==> config.mk <==
export PLATFORM = ihp-sg13g2
export DESIGN_NAME = writeback_sequencer_flat
export DESIGN_NICKNAME = d
export VERILOG_FILES = /design/src/rtl/writeback_sequencer_if.sv /design/src/rtl/writeback_sequencer.sv /design/src/flat_wrapper.sv
export SDC_FILE = /design/constraint.sdc
export NUM_CORES = 1
export LEC_CHECK = 0
export BUFFER_PORTS_ARGS = -buffer_cell sg13g2_buf_4
export CORE_MARGIN = 20
export CORE_UTILIZATION = 26
export DETAILED_ROUTE_END_ITERATION = 10
export PLACE_DENSITY_LB_ADDON = 0.3
export SYNTH_ARGS = -nofsm -noshare
export SYNTH_HDL_FRONTEND = slang
export SYNTH_SLANG_ARGS = --single-unit
==> constraint.sdc <==
create_clock -name clk -period 1.9 [get_ports clk]
set_input_delay 0.095 -clock clk [delete_from_list [all_inputs] [get_ports clk]]
set_output_delay 0.095 -clock clk [all_outputs]
set_load 0.03 [all_outputs]
==> src/rtl/writeback_sequencer_if.sv <==
// writeback_sequencer_if: unit result bus and output-memory write port of the writeback sequencer.
interface writeback_sequencer_if #(
    parameter int NUM_UNITS = 8,
    parameter int DATA_W    = 16,
    parameter int ADDR_W    = 12
);
    logic [NUM_UNITS-1:0]        unit_valid;
    logic [NUM_UNITS*DATA_W-1:0] unit_data;
    logic [NUM_UNITS-1:0]        unit_ack;
    logic                        mem_wr_en;
    logic [ADDR_W-1:0]           mem_wr_addr;
    logic [DATA_W-1:0]           mem_wr_data;
    logic                        mem_ready;

    modport master (
        input  unit_valid, unit_data, mem_ready,
        output unit_ack, mem_wr_en, mem_wr_addr, mem_wr_data
    );
    modport slave (
        output unit_valid, unit_data, mem_ready,
        input  unit_ack, mem_wr_en, mem_wr_addr, mem_wr_data
    );
endinterface

==> src/rtl/writeback_sequencer.sv <==
// writeback_sequencer: drains valid unit results to the output memory in ascending unit order each round.
module writeback_sequencer #(
    parameter int NUM_UNITS = 8,
    parameter int DATA_W    = 16,
    parameter int ADDR_W    = 12
) (
    input  logic                  clk,
    input  logic                  rst,
    input  logic                  writeback_en,
    input  logic                  writeback_rst,
    writeback_sequencer_if.master wb,
    output logic                  busy,
    output logic                  drain_done
);
    localparam int IDX_W = $clog2(NUM_UNITS);

    typedef enum logic [1:0] {IDLE, SCAN, WRITE, DONE} state_t;

    state_t               state, state_nx;
    logic [NUM_UNITS-1:0] pending, pending_nx;
    logic [IDX_W-1:0]     sel, sel_nx, low;
    logic [ADDR_W-1:0]    round_base, round_base_nx;
    logic                 in_write, accept;

    always_ff @(posedge clk or negedge rst) begin
        if (!rst) begin
            state      <= IDLE;
            pending    <= '0;
            sel        <= '0;
            round_base <= '0;
        end else begin
            state      <= state_nx;
            pending    <= pending_nx;
            sel        <= sel_nx;
            round_base <= round_base_nx;
        end
    end

    // Highest index scanned first so the lowest set bit wins.
    always_comb begin
        low = '0;
        for (int i = NUM_UNITS - 1; i >= 0; i--)
            if (pending[i]) low = IDX_W'(i);
    end

    assign in_write = state == WRITE;
    assign accept   = in_write && wb.mem_ready && !writeback_rst;

    always_comb begin
        state_nx      = state;
        pending_nx    = pending;
        sel_nx        = sel;
        round_base_nx = round_base;
        if (writeback_rst) begin
            state_nx      = IDLE;
            pending_nx    = '0;
            round_base_nx = '0;
        end else begin
            case (state)
                IDLE: if (writeback_en) begin
                    pending_nx = wb.unit_valid;
                    state_nx   = SCAN;
                end
                SCAN: begin
                    state_nx = pending == '0 ? DONE : WRITE;
                    sel_nx   = pending == '0 ? sel : low;
                end
                WRITE: if (wb.mem_ready) begin
                    pending_nx[sel] = 1'b0;
                    state_nx        = SCAN;
                end
                default: begin
                    round_base_nx = round_base + ADDR_W'(NUM_UNITS);
                    state_nx      = IDLE;
                end
            endcase
        end
    end

    // A sync clear during an accepting write suppresses the ack; the unit keeps its result.
    assign wb.mem_wr_en   = in_write;
    assign wb.mem_wr_addr = in_write ? round_base + ADDR_W'(sel) : '0;
    assign wb.mem_wr_data = in_write ? wb.unit_data[int'(sel)*DATA_W +: DATA_W] : '0;
    assign wb.unit_ack    = accept ? NUM_UNITS'(1) << sel : '0;
    assign busy           = state != IDLE;
    assign drain_done     = state == DONE && !writeback_rst;
endmodule
==> src/flat_wrapper.sv <==
// flat-port wrapper written by rule: the top's interface ports become plain ports
module writeback_sequencer_flat 
#(
    parameter int NUM_UNITS = 8,
    parameter int DATA_W    = 16,
    parameter int ADDR_W    = 12
)
  (clk, rst, writeback_en, writeback_rst, busy, drain_done, wb_unit_valid, wb_unit_data, wb_mem_ready, wb_unit_ack, wb_mem_wr_en, wb_mem_wr_addr, wb_mem_wr_data);
  writeback_sequencer_if #(.NUM_UNITS(NUM_UNITS), .DATA_W(DATA_W), .ADDR_W(ADDR_W)) wb_i ();
  input  logic clk;
  input  logic rst;
  input  logic writeback_en;
  input  logic writeback_rst;
  output logic busy;
  output logic drain_done;
  input wire logic [$bits(wb_i.unit_valid)-1:0] wb_unit_valid;
  input wire logic [$bits(wb_i.unit_data)-1:0] wb_unit_data;
  input wire logic [$bits(wb_i.mem_ready)-1:0] wb_mem_ready;
  output wire logic [$bits(wb_i.unit_ack)-1:0] wb_unit_ack;
  output wire logic [$bits(wb_i.mem_wr_en)-1:0] wb_mem_wr_en;
  output wire logic [$bits(wb_i.mem_wr_addr)-1:0] wb_mem_wr_addr;
  output wire logic [$bits(wb_i.mem_wr_data)-1:0] wb_mem_wr_data;
  assign wb_i.unit_valid = wb_unit_valid;
  assign wb_i.unit_data = wb_unit_data;
  assign wb_i.mem_ready = wb_mem_ready;
  assign wb_unit_ack = wb_i.unit_ack;
  assign wb_mem_wr_en = wb_i.mem_wr_en;
  assign wb_mem_wr_addr = wb_i.mem_wr_addr;
  assign wb_mem_wr_data = wb_i.mem_wr_data;
  writeback_sequencer #(.NUM_UNITS(NUM_UNITS), .DATA_W(DATA_W), .ADDR_W(ADDR_W)) u_core (.clk(clk), .rst(rst), .writeback_en(writeback_en), .writeback_rst(writeback_rst), .wb(wb_i), .busy(busy), .drain_done(drain_done));
endmodule
==> metrics.csv, run 1 <==
stage;metric;value;unit
route;route.metal4.wl;440;µm
sta;final-max-slew-violation-count;0;
sta;finalCritPeriodShare;0.844;
synthesis;syn_avg_cell_area;14.6;µm²
clock_network;ctsRootBufferMaster;buf_4;
sta;hold_violations;0;
power_and_ir_drop;combPwrFrac;0.593;
worst_setup_path;cp_common_cell;buf_1;
sta;fin_skew;0.00478;ns
place;pre_cts_ws;0.501;ns
clock_network;numCtsBuffers;5;
die;die-width;167;µm
worst_setup_path;cp_slowest_stage_delay;0.29;ns
synthesis;syn-num-nets;430;
sta;fmax;0.623;GHz
layout;nets;625;
place;dp.cells;477;
global_routing;grt_pass1_vias;3003;
sta;finalCriticalPeriod;1.60;ns
sta;layout_setup_ws;0.296;ns
clock_network;hold_buffers;0;
die;tapCellCount;0;
sta;drv_fanout;0;
worst_setup_path;path_cells;buf_1, buf_1, mux2_1, a221oi_1, a21oi_1, buf_4;
die;die_h;167;µm
sta;slew_headroom;0.874;
worst_setup_path;crit_path_max_fanout;8;
worst_setup_path;r2r-start;u_core.sel[1];
clock_network;cts.repair.resized;0;
power_and_ir_drop;peakVddDrop;6410;µV
die;coreArea;15300;µm²
clock_network;clock-sinks;22;
sta;rsz0062_at_grt;no;
layout;area.growth.synth_to_final;63.3;%
place;gp_congestion;0.574;
worst_setup_path;worstRegToRegCells;5;
sta;tightest_slew;0.316;ns
hold_path;min_path_cells;2;
place;post-dp-hpwl;14.4;mm
synthesis;syn_area;4210;µm²
worst_setup_path;cp.required;1.80;ns
power_and_ir_drop;intPower;1.55;mW
global_routing;grt_antenna_before_repair;0;
die;start_util;0.274;
worst_setup_path;worst-path-buf-inv;3;
place;io_buffer_count;179;
die;pin_count;180;
job;max_cap_viol_count;0;
power_and_ir_drop;p_sw;0.762;mW
synthesis;synthTopCellsByArea;dfrbpq_1 (26%), mux4_1 (14%), mux2_1 (7.8%);
worst_setup_path;reg2reg_to;u_core.pending[5];
worst_setup_path;worstSetupStartpointType;register;
power_and_ir_drop;p_per_area;336;nW/µm²
global_routing;grt-ovfl-total;0;
route;detail-route-antenna-nets;0;
synthesis;ys_types;30;
route;first_pass_iters;4;
power_and_ir_drop;pwr-share-seq;0.319;
layout;final_cells;484;
global_routing;grt_pass1_wl;23.5;mm
synthesis;yosysWarnings;1;
global_routing;grt_use_total;0.0756;
route;routedWlPerCell;33.3;µm
power_and_ir_drop;sw_frac_of_total;0.330;
clock_network;ctsLongestPathBuffers;2;
worst_setup_path;r2r_slack;0.78;ns
route;via_per_inst;6.01;
worst_setup_path;cp_slowest_cell;dfrbpq_1;
synthesis;yosysSeqAreaShare;0.256;
layout;antenna_cells;0;
hold_path;worst_hold_path_type;in2reg;
route;routed.top_layer;Metal4;
global_routing;grt_start_max_net_pins;9;
die;dieArea;28000;µm²
sta;final-setup-viol-count;0;
route;drc;0;
synthesis;ys_ff_latch;22;
route;routed_wl;16.1;mm
layout;final_layout_size_suffix_gt1_frac;0.390;
run_status;status;completed;
layout;nFillCells;965;
power_and_ir_drop;p_leak;581;nW
power_and_ir_drop;power_frac_clock;0.088;
route;drt-initial-drc-count;167;
hold_path;hold_end;u_core.round_base[9];
worst_setup_path;path_delay_family;buffers and inverters;
synthesis;synth.top_cell.area_share;0.256;
clock_network;cts_tree;done;
synthesis;synth.top_cells.by_count;a21oi_1 (32), nor2_1 (25), a22oi_1 (22), dfrbpq_1 (22), inv_1 (20);
worst_setup_path;crit_path_end_kind;primary output;
clock_network;clk_pin_slew_worst_paths;0.05;ns
synthesis;yosys.area.top_type;dfrbpq_1;
clock_network;postCtsSetupBuffers;0;
hold_path;hp-start;writeback_rst;
worst_setup_path;criticalPathCategory;reg2out;
clock_network;clock_latency;0.19;ns
worst_setup_path;worstPathArrival;1.51;ns
die;fp-row-count;32;
route;vias;2908;
clock_network;htree_levels;2;
sta;holdWs;0.0588;ns
synthesis;synthCells;289;
sta;fin_setup_tns;0;ns
route;dr_wl_metal3;5.84;mm
route;wl_metal2;9.83;mm
synthesis;yosysMostFrequentCell;a21oi_1;
synthesis;ys.flop_type;dfrbpq_1;
-- metal layers --
layer | global-route usage | vias up
Metal1 | - | 1463
Metal2 | 0.221 | 1390
Metal3 | 0.0967 | 55
Metal4 | 0 | 0
Metal5 | 0 | -
-- area by class of cell --
class	instances	area [µm²]	area share
clock buffers	5	72.6	0.0106
inverters	21	116	0.0169
repair buffers	211	2830	0.412
flip-flops and latches	22	1080	0.157
multi-input cells	223	2760	0.402
clock inverters	2	10.9	0.00159
-- cell families after synthesis --
group / synth area share
muxes: 0.223
buffers and inverters: 0.0880
xor gates and xnor gates: 0.0311
and+or+nand+nor: 0.213
DFF: 0.256
AOI/OAI and AO/OA: 0.189
-- cells in the final DEF, fill, tap and decap left out, types with 13 or more instances in the layout --
| cell | synthesis | layout |
|---|---|---|
| a21oi_1 | 32 | 32 |
| a22oi_1 | 22 | 22 |
| and2_1 | 13 | 13 |
| buf_1 | 8 | 31 |
| buf_4 | 3 | 184 |
| dfrbpq_1 | 22 | 22 |
| inv_1 | 20 | 22 |
| mux2_1 | 18 | 18 |
| mux4_1 | 16 | 16 |
| nand2_1 | 17 | 17 |
| nand2b_1 | 15 | 15 |
| nor2_1 | 25 | 25 |
| o21ai_1 | 13 | 13 |
-- worst register-to-register path: cells and delay by family (launching register included) --
kind                   cells  stage delay (ns)
AO/OA/AOI/OAI              3             0.38
buffers and inverters      1             0.18
flip-flops                 1             0.26
AND/OR/NAND/NOR            1             0.19
-- stage by stage --
step	total power, mW	util	cell area [µm²]
after floorplan	1.70	-	4210
after CTS	2.32	0.448	6870
final	2.31	0.448	6870
after detailed placement	2.11	0.443	6780
after global routing	2.43	0.448	6870
after global placement	2.09	0.443	6780
-- sequential cells by signal, summed over array words and instances (netlist names) --
signal and flops:
u_core.round_base 9, u_core.pending 8, u_core.sel 3, u_core.state 2
-- worst max-delay path by stage --
stage / startpoint / end / slack, ns / cells past startpoint
2_1_floorplan: u_core.state[0] / wb_unit_ack[5] / 0.83 / 6
3_3_place_gp: u_core.sel[1] / wb_mem_wr_data[5] / 0.54 / 6
3_5_place_dp: u_core.sel[1] / wb_mem_wr_data[9] / 0.50 / 6
4_1_cts: u_core.sel[1] / wb_mem_wr_data[9] / 0.28 / 6
5_1_grt: u_core.sel[1] / wb_mem_wr_data[5] / 0.18 / 6
6_report: u_core.sel[1] / wb_mem_wr_data[9] / 0.30 / 6
-- power by group through the flow --
| stage | Combinational, mW | Clock (mW) | Sequential (mW) |
|---|---|---|---|
| final | 1.37 | 0.204 | 0.737 |
| after global routing | 1.46 | 0.224 | 0.743 |
| after CTS | 1.37 | 0.211 | 0.736 |
| after detailed placement | 1.37 | 0 | 0.745 |
| after global placement | 1.35 | 0 | 0.741 |
| after floorplan | 0.990 | 0 | 0.712 |
(Power assumes the default switching activity.)
==> run 2: changes to the inputs <==
==> constraint.sdc (replaced) <==
create_clock -name clk -period 1.3 [get_ports clk]
set_input_delay 0.065 -clock clk [delete_from_list [all_inputs] [get_ports clk]]
set_output_delay 0.065 -clock clk [all_outputs]
set_load 0.03 [all_outputs]
==> metrics.csv, run 2 (synthesis results as in run 1) <==
stage;metric;value;unit
route;first_pass_iters;4;
global_routing;grt_start_max_net_pins;9;
clock_network;ctsRootBufferMaster;buf_4;
clock_network;clk_pin_slew_worst_paths;0.05;ns
layout;final_area;7110;µm²
clock_network;ctsLongestPathBuffers;2;
global_routing;grt_use_total;0.0745;
die;tapCellCount;0;
worst_setup_path;crit_path_end_kind;primary output;
place;dp.cells;482;
hold_path;worst_hold_path_type;in2reg;
power_and_ir_drop;peakVddDrop;7430;µV
layout;nets;635;
die;fp-row-count;32;
worst_setup_path;worstRegToRegCells;5;
worst_setup_path;crit_path_max_fanout;8;
sta;final-setup-viol-count;0;
place;place_area;6870;µm²
sta;drv_fanout;0;
sta;slew_headroom;0.899;
power_and_ir_drop;p_leak;576;nW
die;dieArea;28000;µm²
global_routing;grt_pass1_wl;23.2;mm
hold_path;min_path_cells;3;
hold_path;hp-start;wb_unit_valid[7];
layout;antenna_cells;0;
clock_network;clock_latency;0.19;ns
place;gp_congestion;0.569;
die;pin_count;180;
layout;area.growth.synth_to_final;69.0;%
layout;nFillCells;925;
sta;fmax;0.810;GHz
place;io_buffer_count;179;
worst_setup_path;r2r-start;u_core.state[1];
route;vias;2852;
route;via_per_inst;5.77;
clock_network;cts_tree;done;
worst_setup_path;worstPathArrival;1.17;ns
sta;finalCritPeriodShare;0.949;
job;max_cap_viol_count;0;
clock_network;numCtsBuffers;5;
clock_network;clock-sinks;22;
worst_setup_path;worstSetupStartpointType;register;
layout;reg.largest.list;u_core.round_base (9), u_core.pending (8), u_core.sel (3);
layout;layout_common_cells;buf_4 (188), a21oi_1 (32), inv_1 (22), a22oi_1 (22);
route;routed_wl;15.8;mm
layout;top_register;u_core.round_base;
die;start_util;0.274;
route;detail-route-antenna-nets;0;
die;die_h;167;µm
layout;final_cells;494;
sta;final-max-slew-violation-count;0;
sta;tightest_slew;0.253;ns
layout;final_common_cell;buf_4;
sta;fin_skew;0.00520;ns
worst_setup_path;reg2reg_to;u_core.round_base[8];
sta;hold_violations;0;
hold_path;hold_end;u_core.pending[7];
route;drc;0;
power_and_ir_drop;p_per_area;499;nW/µm²
global_routing;grt-ovfl-total;0;
worst_setup_path;cp.required;1.24;ns
die;die-width;167;µm
clock_network;htree_levels;2;
place;post-dp-hpwl;14.2;mm
route;routedWlPerCell;32.1;µm
sta;rsz0062_at_grt;yes;
layout;final_layout_size_suffix_gt1_frac;0.439;
route;drt-initial-drc-count;130;
worst_setup_path;criticalPathCategory;reg2out;
worst_setup_path;r2r_slack;0.24;ns
global_routing;grt_pass1_vias;2947;
run_status;status;completed;
global_routing;grt_antenna_before_repair;0;
layout;largest_reg_flops;9;
sta;finalCriticalPeriod;1.23;ns
die;coreArea;15300;µm²
run 2: cell count changes in the layout (fill, tap and decap cells not counted), sizes merged:
cell  before  now
buf      216  226
run 2: how the worst max path moves through the flow:
stage               cells after the start  slack [ns]            start                 end
CTS                                     6      -0.009    u_core.sel[0]   wb_mem_wr_data[8]
global route                            6       -0.04  u_core.state[0]   wb_mem_wr_data[9]
detailed placement                      7        0.09    u_core.sel[0]   wb_mem_wr_data[8]
global placement                        7        0.12    u_core.sel[0]   wb_mem_wr_data[8]
floorplan                               6        0.26  u_core.state[0]      wb_unit_ack[5]
finish                                  6        0.07  u_core.state[0]  wb_mem_wr_data[11]
run 2: per-stage QoR:
stage          TNS [ns]  total power, mW  setup WS [ns]   util  hold slack, ns
2_1_floorplan         0             2.49          0.261      -           0.161
3_3_place_gp          0             3.11          0.122  0.449           0.227
3_5_place_dp          0             3.13         0.0936  0.449           0.231
4_1_cts        -0.00851             3.51       -0.00851  0.459          0.0319
5_1_grt          -0.125             3.74        -0.0375  0.464          0.0280
6_report              0             3.54         0.0661  0.464          0.0380
run 2: worst max-delay path, cell delays in order, from the launching register on:
cell	delay [ns]
dfrbpq_2	0.21
nand2b_2	0.15
buf_2	0.14
nor2_2	0.14
a221oi_1	0.11
a21oi_1	0.10
buf_4	0.13
run 2: routing by layer:
metal,track usage,part of all wire,wire [µm]
Metal2,0.214,0.61,9720
Metal3,0.0962,0.36,5710
Metal4,0.00288,0.026,411
Metal5,0,0,0
run 2: cell type report:
cell class | count | area (µm²) | share of cell area
timing repair buffer | 221 | 3050 | 0.429
inverter | 21 | 116 | 0.0163
sequential | 22 | 1080 | 0.152
clock buffer | 5 | 72.6 | 0.0102
clock inverter | 2 | 10.9 | 0.00153
multi-input combinational | 223 | 2770 | 0.390
run 2: report_power, final:
group / switching, mW / internal (mW) / total, mW
Clock: 0.150 / 0.146 / 0.297
Sequential: 0.0573 / 1.01 / 1.07
Combinational: 0.923 / 1.25 / 2.18
Total: 1.13 / 2.41 / 3.54
run 2: repair_timing:
action,4_1_cts,5_1_grt
pin swaps,1,7
resized for setup,22,8
endpoints found under the setup margin,23,25
setup buffers,1,4
hold buffers,0,0
